$ cat src/rtl/wb_pkg.sv
// Shared widths, state encoding and latched-command payload for the write-back gather stage.
package wb_pkg;

  localparam int unsigned VEC_W  = 256;
  localparam int unsigned LANE_W = 32;
  localparam int unsigned LANES  = 8;
  localparam int unsigned CNT_W  = $clog2(LANES);
  localparam int unsigned RD_W   = 5;

  typedef enum logic [1:0] {
    IDLE   = 2'd0,
    GATHER = 2'd1,
    COMMIT = 2'd2
  } wb_state_t;

  // Instruction fields captured at acceptance
  typedef struct packed {
    logic            vec;
    logic            scal;
    logic            sel;
    logic [RD_W-1:0] rd;
  } wb_cmd_t;

endpackage

$ cat src/rtl/vec_beat_collector.sv
// Lane register array and beat counter; assembles memory beats into a vector.
module vec_beat_collector
  import wb_pkg::*;
(
  input  logic              clk,
  input  logic              rst,
  input  logic              clear,
  input  logic              beat_valid,
  input  logic [LANE_W-1:0] beat_data,
  output logic [VEC_W-1:0]  lanes,
  output logic [CNT_W-1:0]  count
);

  logic [LANES-1:0][LANE_W-1:0] lane_q;

  // Counter wraps naturally from LANES-1 back to 0
  always_ff @(posedge clk) begin
    if (rst) begin
      lane_q <= '0;
      count  <= '0;
    end else if (clear) begin
      count  <= '0;
    end else if (beat_valid) begin
      lane_q[count] <= beat_data;
      count         <= count + CNT_W'(1);
    end
  end

  assign lanes = lane_q;

endmodule

$ cat src/rtl/wb_gather.sv
// Write-back stage: commits ALU results directly or gathers memory beats into a
// scalar/vector write before issuing a one-cycle register-file strobe.
module wb_gather
  import wb_pkg::*;
(
  input  logic              clk,
  input  logic              rst,
  input  logic              in_valid,
  output logic              in_ready,
  input  logic              WriteRegister_M,
  input  logic              WriteRegisterVec_M,
  input  logic              SelWriteData_M,
  input  logic [RD_W-1:0]   rd_M,
  input  logic [VEC_W-1:0]  alu_result_M,
  input  logic [LANE_W-1:0] mem_rdata,
  input  logic              mem_rvalid,
  output logic              mem_req,
  output logic [CNT_W-1:0]  mem_beat,
  output logic              stall,
  output logic              WRITEREGISTER_WB,
  output logic              WRITEREGISTERVEC_WB,
  output logic [RD_W-1:0]   RD_WB,
  output logic [VEC_W-1:0]  INPUTDATA
);

  wb_state_t        state_q, state_d;
  wb_cmd_t          cmd_q, cmd_d;
  logic             wr_d, wrv_d, mem_req_d;
  logic [RD_W-1:0]  rd_d;
  logic [VEC_W-1:0] data_d;

  logic             accept_c;
  logic             beat_take_c;
  logic             last_beat_c;
  logic             clear_c;
  logic [VEC_W-1:0] lanes;
  logic [CNT_W-1:0] count;
  logic [VEC_W-1:0] gathered_c;

  assign in_ready    = (state_q == IDLE);
  assign stall       = ~in_ready;
  assign mem_beat    = count;
  assign accept_c    = in_valid && in_ready;
  assign beat_take_c = (state_q == GATHER) && mem_rvalid;
  assign last_beat_c = beat_take_c && cmd_q.sel &&
                       (cmd_q.vec ? (count == CNT_W'(LANES - 1)) : 1'b1);

  // The final vector beat lands in the top lane, so merge it directly
  assign gathered_c = cmd_q.vec ? {mem_rdata, lanes[VEC_W-LANE_W-1:0]}
                                : VEC_W'(mem_rdata);

  vec_beat_collector u_collector (
    .clk        (clk),
    .rst        (rst),
    .clear      (clear_c),
    .beat_valid (beat_take_c),
    .beat_data  (mem_rdata),
    .lanes      (lanes),
    .count      (count)
  );

  always_comb begin
    state_d = state_q;
    cmd_d   = cmd_q;
    wr_d    = 1'b0;
    wrv_d   = 1'b0;
    rd_d    = RD_WB;
    data_d  = INPUTDATA;
    clear_c = 1'b0;
    case (state_q)
      IDLE: begin
        if (accept_c) begin
          cmd_d.vec  = WriteRegisterVec_M;
          cmd_d.scal = WriteRegister_M;
          cmd_d.sel  = SelWriteData_M;
          cmd_d.rd   = rd_M;
          if (WriteRegisterVec_M || WriteRegister_M) begin
            if (SelWriteData_M) begin
              state_d = GATHER;
              clear_c = 1'b1;
            end else begin
              state_d = COMMIT;
              wrv_d   = WriteRegisterVec_M;
              wr_d    = WriteRegister_M && !WriteRegisterVec_M;
              rd_d    = rd_M;
              data_d  = alu_result_M;
            end
          end
        end
      end
      GATHER: begin
        if (last_beat_c) begin
          state_d = COMMIT;
          wrv_d   = cmd_q.vec;
          wr_d    = cmd_q.scal && !cmd_q.vec;
          rd_d    = cmd_q.rd;
          data_d  = gathered_c;
        end
      end
      COMMIT:  state_d = IDLE;
      default: state_d = IDLE;
    endcase
    mem_req_d = (state_d == GATHER);
  end

  always_ff @(posedge clk) begin
    if (rst) begin
      state_q             <= IDLE;
      cmd_q               <= '0;
      mem_req             <= 1'b0;
      WRITEREGISTER_WB    <= 1'b0;
      WRITEREGISTERVEC_WB <= 1'b0;
      RD_WB               <= '0;
      INPUTDATA           <= '0;
    end else begin
      state_q             <= state_d;
      cmd_q               <= cmd_d;
      mem_req             <= mem_req_d;
      WRITEREGISTER_WB    <= wr_d;
      WRITEREGISTERVEC_WB <= wrv_d;
      RD_WB               <= rd_d;
      INPUTDATA           <= data_d;
    end
  end

endmodule

$ cat config.mk
export PLATFORM = ihp-sg13g2
export DESIGN_NAME = wb_gather
export DESIGN_NICKNAME = d
export VERILOG_FILES = /design/src/rtl/wb_pkg.sv /design/src/rtl/vec_beat_collector.sv /design/src/rtl/wb_gather.sv
export SDC_FILE = /design/constraint.sdc
export NUM_CORES = 1
export LEC_CHECK = 0
export CAP_MARGIN = 10
export CORE_ASPECT_RATIO = 2
export CORE_MARGIN = 24
export CORE_UTILIZATION = 55
export DETAILED_ROUTE_END_ITERATION = 10
export DONT_BUFFER_PORTS = 1
export GPL_TIMING_DRIVEN = 1
export PLACE_DENSITY = 0.73
export SETUP_SLACK_MARGIN = 0.05
export SLEW_MARGIN = 15
export SYNTH_ARGS = -nofsm -noshare
export SYNTH_HDL_FRONTEND = slang
export SYNTH_SLANG_ARGS = --single-unit
$ cat constraint.sdc
create_clock -name clk -period 2.2 [get_ports clk]
set_input_delay 0.22 -clock clk [delete_from_list [all_inputs] [get_ports clk]]
set_output_delay 0.22 -clock clk [all_outputs]
set_load 0.005 [all_outputs]
==> results_dict.tcl, run 1 <==
set metrics [dict create \
    total_power_mw 22.3 \
    synth_xor_area_frac 0.000898 \
    leakagePower_nw 2260 \
    hold_path_depth 2 \
    synth_top_area_share 0.505 \
    skew_ns 0.0191 \
    drive_gt1_frac 0.0352 \
    power.internal_mw 18.6 \
    yosysSeqAreaShare 0.505 \
    postRouteAntennaNets 0 \
    r2r.worst_path.cells 7 \
    grt_pass1_wl_um 182000 \
    setup_violations 0 \
    wl_um 133000 \
    violations "fanout limit" \
    tap_cells 0 \
    grt_pass1_vias 21200 \
    drv_fanout 1 \
    vias 22400 \
    status "finished with violations" \
    cts_tree "built" \
    cts.path.max_buffers 3 \
    clkTransAtPathRegs_ns 0.03 \
    core-area_sq_um 87200 \
    final_hold_viol_count 0 \
    start_kind "register" \
    r2r_setup_slack_ns 0.25 \
    fillers 4182 \
    holdWs_ns 0.0226 \
    postLayoutCoreUtil 0.646 \
    grt_max_degree 761 \
    synth_area_leader_cell "dfrbpq_1" \
    dp_hpwl_um 93000 \
    grt_overflow 0 \
    pwr-share-seq 0.574 \
    avgSynthCellArea_sq_um 16.8 \
    yosys_most_used_dff "dfrbpq_1" \
    drv_slew 0 \
    worst_pin_slew_ns 1.93 \
    ys_warn_count 1 \
    synth.most_common_cell "nand2_1" \
    synthTopCellsByCount "636 x nand2_1, 500 x dfrbpq_1, 464 x a21oi_1" \
    syn2layout_area_growth_pct 16.1 \
    maxCapViolCount 0 \
    wl_metal3_um 58900 \
    rr_startpoint "state_q[0]" \
    period_share 0.889 \
    synth_cells 2884 \
    die-height_um 468 \
    die_w_um 258 \
    grt_util_all_layers 0.137 \
    wl_metal2_um 65400 \
    clock_sinks 500 \
    antenna_found_initial 26 \
    drtIter0Drc 1622 \
    drc 0 \
    netlist_area_sq_um 48500 \
    p_sw_frac 0.164 \
    rsz0062_at_grt "false" \
    synthSimpleGateAreaFrac 0.221 \
    fin_tns_setup_ns 0 \
    synth.ff_latch_count 500 \
    final_net_count 3818 \
    synth_comb_area_leader "simple AND/OR/NAND/NOR gates" \
    worstPathRequired_ns 2.33 \
    port_buffers 0 \
    hold_start "mem_rdata[24]" \
    io_pins 569 \
    metal4_length_um 7780 \
    vias_per_cell 6.13 \
    wl_per_cell_um 36.4 \
    top_layer "Metal5" \
    gp_congestion 0.609 \
    relSlewSlack 0.229 \
    period_minus_slack_ns 1.95 \
    synth.area.mux_share 0.110 \
    fmax_mhz 512 \
    cts_resized 0 \
    cp.arrival_ns 2.09 \
    worstHoldPathType "input port to register" \
    regToRegEndpoint "u_collector.lanes[170]" \
    p_clk_frac 0.365 \
    initial_utilization 0.556 \
    first_pass_iters 5 \
    power_density_nw_per_um2 396 \
    ys_top_cells_by_area "dfrbpq_1 50%, mux2_1 11%, nand2_1 9.5%" \
    path_max_fanout 8 \
    ys_types 31 \
    dieArea_sq_um 121000 \
    rows 110 \
    hold-path-endpoint "u_collector.lanes[24]" \
    synth_compound_area_frac 0.0874 \
    cp-end-kind "register" \
    cts-htree-levels 4 \
    clock_latency_ns 0.33 \
    crit_type "register to register" \
    power_frac_comb 0.061 \
    power_switching_mw 3.66 \
    cts-root-buf "buf_16" \
    cts_buffers 80 \
    peakVddDrop_uv 8420 \
]
metal layers:
metal   up-vias  GRT usage
Metal1    10900          -
Metal4      113    0.00800
Metal5        -          0
Metal3      949      0.220
Metal2    10400      0.331
cells by family after synthesis:
group,count (synthesis)
other cells,1
buf+inv,304
mux,293
simple gates,1316
xor+xnor,3
flops,500
compound gates,467
cell usage in the layout (no fill, tap or decap), types with 67 or more instances in the layout:
master and count:
nand2_1 636, dfrbpq_1 500, tiehi 500, a21oi_1 464
mux2_1 293, nor2b_1 263, buf_1 237, nand3_1 226
antennanp 135, buf_16 81, dlygate4sd3_1 79, nor2_1 67
state kept, by name, indices dropped and copies added (netlist names):
register / flops
INPUTDATA: 256
RD_WB: 5
WRITEREGISTERVEC_WB: 1
WRITEREGISTER_WB: 1
cmd_q: 8
state_q: 2
u_collector.count: 3
u_collector.lanes: 224
power by group through the flow:
stage / Combinational [mW] / Sequential [mW] / Clock, mW
2_1_floorplan: 1.15 / 12.8 / 0
3_3_place_gp: 1.07 / 12.9 / 0
3_5_place_dp: 1.11 / 12.9 / 0
4_1_cts: 1.25 / 12.8 / 8.14
5_1_grt: 1.47 / 12.8 / 8.47
6_report: 1.35 / 12.8 / 8.14
worst max-delay path: stages (launching register included):
cell and delay (ns):
dfrbpq_1 0.26, nand3b_1 0.24, buf_1 0.21, buf_2 0.13
nor3_1 0.45, buf_1 0.28, nand2_1 0.09, a21oi_1 0.09
worst max-delay path by stage:
stage	startpoint	slack, ns	to
3_5_place_dp	state_q[0]	0.34	u_collector.lanes[177]
2_1_floorplan	state_q[1]	1.06	INPUTDATA[185]
5_1_grt	state_q[0]	0.10	u_collector.lanes[176]
3_3_place_gp	state_q[0]	0.41	u_collector.lanes[176]
6_report	state_q[0]	0.25	u_collector.lanes[170]
4_1_cts	state_q[0]	0.32	u_collector.lanes[176]
cell type report:
| type | count | area, sq um | share of cell area |
|---|---|---|---|
| Clock inverter | 1 | 10.9 | 0.000193 |
| Sequential cell | 500 | 24500 | 0.435 |
| Timing Repair Buffer | 352 | 3460 | 0.0613 |
| Clock buffer | 81 | 3670 | 0.0652 |
| Tie cell | 500 | 3630 | 0.0644 |
| Inverter | 5 | 30.8 | 0.000547 |
| Antenna cell | 135 | 735 | 0.0130 |
| Multi-Input combinational cell | 2079 | 20300 | 0.361 |
through the flow:
step                      setup WS, ns  area, sq um  instances
after detailed placement         0.342        50600       3357
after floorplan                   1.06        52100       3383
after global placement           0.414        50600       3357
final                            0.245        56300       3653
after CTS                        0.315        55300       3500
after global routing             0.104        56200       3626
timing repair:
item | 4_1_cts | 5_1_grt
hold buffers | 61 | 18
endpoints found under the hold margin | 131 | 21
setup buffers | 0 | 0
No activity file was read; power rests on OpenSTA's default activity.
==> run 2: changes to the inputs <==
--- a/config.mk
+++ b/config.mk
@@ -6,13 +6,15 @@
 export NUM_CORES = 1
 export LEC_CHECK = 0
 export CAP_MARGIN = 10
+export CELL_PAD_IN_SITES_DETAIL_PLACEMENT = 1
+export CELL_PAD_IN_SITES_GLOBAL_PLACEMENT = 2
 export CORE_ASPECT_RATIO = 2
 export CORE_MARGIN = 24
-export CORE_UTILIZATION = 55
+export CORE_UTILIZATION = 45
 export DETAILED_ROUTE_END_ITERATION = 10
 export DONT_BUFFER_PORTS = 1
 export GPL_TIMING_DRIVEN = 1
-export PLACE_DENSITY = 0.73
+export PLACE_DENSITY_LB_ADDON = 0.1
 export SETUP_SLACK_MARGIN = 0.05
 export SLEW_MARGIN = 15
 export SYNTH_ARGS = -nofsm -noshare
==> results_dict.tcl, run 2 (synthesis results as in run 1) <==
set metrics [dict create \
    rr_startpoint "state_q[0]" \
    cts.path.max_buffers 3 \
    core-area_sq_um 107000 \
    status "finished with violations" \
    postLayoutCoreUtil 0.524 \
    vias 21700 \
    cts_setup_buffers 0 \
    grt_util_all_layers 0.125 \
    clock_sinks 500 \
    fmax_mhz 532 \
    first_pass_iters 5 \
    largest_reg_flops 256 \
    clock_latency_ns 0.33 \
    total_power_mw 22.4 \
    cts_tree "built" \
    multi_input_area_sq_um 20300 \
    r2r_setup_slack_ns 0.32 \
    rsz0062_at_grt "false" \
    drive_gt1_frac 0.0354 \
    grt_max_degree 761 \
    regMostFlops "INPUTDATA" \
    antenna_found_initial 19 \
    regArea_sq_um 24500 \
    r2r.worst_path.cells 9 \
    final_net_count 3807 \
    cts-htree-levels 4 \
    wl_per_cell_um 39.1 \
    clkTransAtPathRegs_ns 0.03 \
    relSlewSlack 0.494 \
    hold_start "mem_rdata[31]" \
    placedCellCount 3362 \
    postRouteAntennaNets 0 \
    final_common_cell "nand2_1" \
    drv_fanout 2 \
    cts_buffers 80 \
    worstPathRequired_ns 2.40 \
    vias_per_cell 5.96 \
    gp_congestion 0.587 \
    initial_utilization 0.454 \
    final_hold_viol_count 0 \
    drv_slew 0 \
    cts-root-buf "buf_16" \
    regToRegEndpoint "INPUTDATA[38]" \
    dp_hpwl_um 103000 \
    holdWs_ns 0.0170 \
    setup_violations 0 \
    dieArea_sq_um 144000 \
    cp.arrival_ns 2.08 \
    io_pins 569 \
    power_density_nw_per_um2 400 \
    mostFrequentLayoutCells "636 x nand2_1, 500 x dfrbpq_1, 500 x tiehi" \
    syn2layout_area_growth_pct 15.5 \
    worstHoldPathType "input port to register" \
    die_w_um 280 \
    wl_um 142000 \
    path_max_fanout 8 \
    rows 122 \
    period_share 0.854 \
    die-height_um 512 \
    drtIter0Drc 1294 \
    violations "fanout limit" \
    instances_no_fill 3633 \
    maxCapViolCount 0 \
    leakagePower_nw 3130 \
    hold_path_depth 2 \
    drc 0 \
    port_buffers 0 \
    crit_type "register to register" \
    fin_tns_setup_ns 0 \
    peakVddDrop_uv 7820 \
    grt_pass1_vias 21900 \
    tap_cells 0 \
    skew_ns 0.00645 \
    worst_pin_slew_ns 1.27 \
    period_minus_slack_ns 1.88 \
    start_kind "register" \
    fillers 7077 \
    cp-end-kind "register" \
    hold-path-endpoint "u_collector.lanes[63]" \
    grt_pass1_wl_um 197000 \
    grt_overflow 0 \
]
[run 2: cell types whose count changed in the layout (fill, tap and decap cells not counted)]
cell,delta
dlygate4sd3_1,-17
antennanp,-9
buf_1,+6
buf_4,-5
buf_8,+1
buf_2,+4
[run 2: what timing repair did]
action	4_1_cts	5_1_grt
hold endpoints to repair	100	12
hold buffers	55	7
gates resized for setup	0	0
[run 2: cell type report]
cell class	instances	share of cell area
Inverter	5	0.000550
Clock buffer	81	0.0655
Tie cell	500	0.0647
Antenna cell	126	0.0122
Multi-Input combinational cell	2079	0.362
Clock inverter	1	0.000194
Timing Repair Buffer	341	0.0573
Sequential cell	500	0.437
[run 2: power by group]
part	total, mW	internal [mW]	switching, mW
combinational	1.37	0.594	0.779
clock	8.23	5.35	2.87
sequential	12.8	12.7	0.154
[run 2: routing by layer]
metal	track usage	wire, um	up-vias
Metal4	0.00392	5570	72
Metal1	-	-	10900
Metal2	0.310	73100	10200
Metal5	0	512	-
Metal3	0.198	63000	498
[run 2: through the flow]
stage / cell area, sq um / setup slack, ns
floorplan: 52100 / 1.06
global placement: 50600 / 0.395
detailed placement: 50600 / 0.359
CTS: 55200 / 0.349
global route: 55700 / 0.187
finish: 56100 / 0.322
[run 2: how the worst max path moves through the flow]
stage,start,to,cells past startpoint
6_report,state_q[0],INPUTDATA[38],9
5_1_grt,state_q[0],u_collector.lanes[223],9
4_1_cts,state_q[0],INPUTDATA[37],9
3_5_place_dp,state_q[0],INPUTDATA[37],9
3_3_place_gp,state_q[0],INPUTDATA[36],9
2_1_floorplan,state_q[1],INPUTDATA[185],9
[run 2: worst max-delay path, cell delays in order, from the launching register on]
cell and delay [ns]:
dfrbpq_1 0.27, nor2_2 0.21, inv_2 0.13, nor3_2 0.15
a22oi_1 0.16, buf_8 0.13, buf_1 0.14, buf_2 0.17
buf_1 0.21, mux2_1 0.18
==> run 3: changes to the inputs <==
--- a/config.mk
+++ b/config.mk
@@ -10,9 +10,10 @@
 export CELL_PAD_IN_SITES_GLOBAL_PLACEMENT = 2
 export CORE_ASPECT_RATIO = 2
 export CORE_MARGIN = 24
-export CORE_UTILIZATION = 45
+export CORE_UTILIZATION = 41
 export DETAILED_ROUTE_END_ITERATION = 10
 export DONT_BUFFER_PORTS = 1
+export GPL_ROUTABILITY_DRIVEN = 0
 export GPL_TIMING_DRIVEN = 1
 export PLACE_DENSITY_LB_ADDON = 0.1
 export SETUP_SLACK_MARGIN = 0.05
==> constraint.sdc (replaced) <==
create_clock -name clk -period 1.9 [get_ports clk]
set_input_delay 0.19 -clock clk [delete_from_list [all_inputs] [get_ports clk]]
set_output_delay 0.19 -clock clk [all_outputs]
set_load 0.005 [all_outputs]
==> results_dict.tcl, run 3 (synthesis results as in run 1) <==
set metrics [dict create \
    power.internal_mw 21.6 \
    cp-end-kind "register" \
    syn2layout_area_growth_pct 16.6 \
    wl_um 151000 \
    hold_start "rst" \
    metal4_length_um 5840 \
    period_minus_slack_ns 1.70 \
    grt_pass1_vias 22300 \
    vias_per_cell 5.86 \
    cts-htree-levels 4 \
    io_pins 569 \
    grt_max_degree 761 \
    clock_latency_ns 0.33 \
    path_max_fanout 8 \
    die_w_um 291 \
    cts_tree "built" \
    final_net_count 3836 \
    power_density_nw_per_um2 462 \
    dp_hpwl_um 106000 \
    r2r.worst_path.cells 10 \
    wl_metal3_um 65900 \
    mostFrequentLayoutCells "636 x nand2_1, 500 x dfrbpq_1, 500 x tiehi" \
    cts.path.max_buffers 3 \
    worstPathRequired_ns 2.05 \
    fmax_mhz 590 \
    maxCapViolCount 1 \
    initial_utilization 0.413 \
    final_common_cell "nand2_1" \
    dieArea_sq_um 156000 \
    cp.arrival_ns 1.85 \
    drc 0 \
    drtIter0Drc 1407 \
    finalWorstSetupSlack_ns 0.204 \
    grt_util_all_layers 0.124 \
    leakagePower_nw 3760 \
    wl_per_cell_um 41.1 \
    holdWs_ns 0.0131 \
    worst_pin_slew_ns 1.42 \
    final_hold_viol_count 0 \
    regToRegEndpoint "u_collector.lanes[89]" \
    largest_reg_flops 256 \
    status "finished with violations" \
    power_frac_comb 0.066 \
    drive_gt1_frac 0.0396 \
    worstHoldPathType "input port to register" \
    hold-path-endpoint "u_collector.lanes[126]" \
    peakVddDrop_uv 39300 \
    die-height_um 534 \
    p_sw_frac 0.174 \
    r2r_setup_slack_ns 0.20 \
    rr_startpoint "state_q[0]" \
    crit_type "register to register" \
    start_kind "register" \
    wl_metal2_um 79000 \
    grt_overflow 0 \
    drv_fanout 2 \
    tap_cells 0 \
    p_clk_frac 0.366 \
    cts-root-buf "buf_16" \
    vias 21500 \
    port_buffers 0 \
    hold_path_depth 1 \
    antenna_found_initial 30 \
    period_share 0.893 \
    violations "capacitance limit, fanout limit" \
    drv_slew 0 \
    clkTransAtPathRegs_ns 0.03 \
    postRouteAntennaNets 0 \
    core-area_sq_um 118000 \
    cts_setup_buffers 0 \
    first_pass_iters 4 \
    regMostFlops "INPUTDATA" \
    grt_pass1_wl_um 207000 \
    clock_sinks 500 \
    power_switching_mw 4.55 \
    cts_buffers 80 \
    relSlewSlack 0.433 \
    setup_violations 0 \
    rows 128 \
    pwr-share-seq 0.568 \
    fillers 7954 \
    skew_ns 0.00718 \
    dp_worst_setup_slack_ns 0.143 \
    total_power_mw 26.1 \
]
## run 3: cell types whose count changed in the layout (fill, tap and decap cells not counted)
cell,previous run,this run
nor4_2,0,2
antennanp,126,139
buf_1,243,249
buf_4,1,13
nor4_1,4,2
buf_2,28,26
dlygate4sd3_1,62,71
buf_8,7,11
## run 3: routing by layer
layer	track usage	vias up	part of all wire
Metal2	0.312	10200	0.52
Metal5	0	-	0.0020
Metal4	0.00169	23	0.039
Metal1	-	11000	-
Metal3	0.193	407	0.44
## run 3: worst max-delay path by stage
stage / start / endpoint / slack [ns] / cells past startpoint
5_1_grt: rst / INPUTDATA[240] / -0.60 / 3
4_1_cts: state_q[0] / u_collector.lanes[89] / 0.11 / 10
3_5_place_dp: state_q[0] / u_collector.lanes[89] / 0.14 / 10
3_3_place_gp: state_q[0] / INPUTDATA[76] / 0.26 / 8
6_report: state_q[0] / u_collector.lanes[89] / 0.20 / 10
2_1_floorplan: state_q[1] / INPUTDATA[185] / 0.76 / 9
## run 3: worst max-delay path, stage by stage, from the launching register on
cell	delay [ns]
dfrbpq_1	0.27
nand3b_1	0.16
buf_1	0.18
buf_1	0.12
nor4_2	0.15
buf_2	0.16
buf_2	0.09
buf_1	0.15
buf_1	0.10
nand2_1	0.05
a21oi_1	0.09
## run 3: timing repair
item	4_1_cts	5_1_grt
endpoints found under the hold margin	174	0
setup endpoints to repair	0	22
resized for setup	0	4
hold buffers	71	0
## run 3: power groups by stage
stage | Sequential [mW] | Combinational [mW] | Clock (mW)
after floorplan | 14.9 | 1.33 | 0
after global placement | 15.0 | 1.31 | 0
after detailed placement | 15.0 | 1.35 | 0
after CTS | 14.9 | 1.59 | 9.64
after global routing | 14.9 | 1.93 | 10.0
final | 14.8 | 1.72 | 9.57
## run 3: area by class of cell
| class | instances | area, sq um | area share |
|---|---|---|---|
| Sequential cell | 500 | 24500 | 0.433 |
| Multi-Input combinational cell | 2079 | 20300 | 0.359 |
| Clock buffer | 81 | 3670 | 0.0649 |
| Timing Repair Buffer | 370 | 3650 | 0.0645 |
| Tie cell | 500 | 3630 | 0.0641 |
| Antenna cell | 139 | 757 | 0.0134 |
| Inverter | 5 | 30.8 | 0.000545 |
| Clock inverter | 1 | 10.9 | 0.000192 |
## run 3: per-stage QoR
stage | util | std cells | area (sq um) | TNS (ns)
after detailed placement | 0.433 | 3382 | 50900 | 0
after global routing | 0.479 | 3616 | 56300 | -44.72
final | 0.482 | 3675 | 56600 | 0
after CTS | 0.475 | 3535 | 55800 | 0
after floorplan | - | 3383 | 52100 | 0
after global placement | 0.433 | 3380 | 50900 | 0
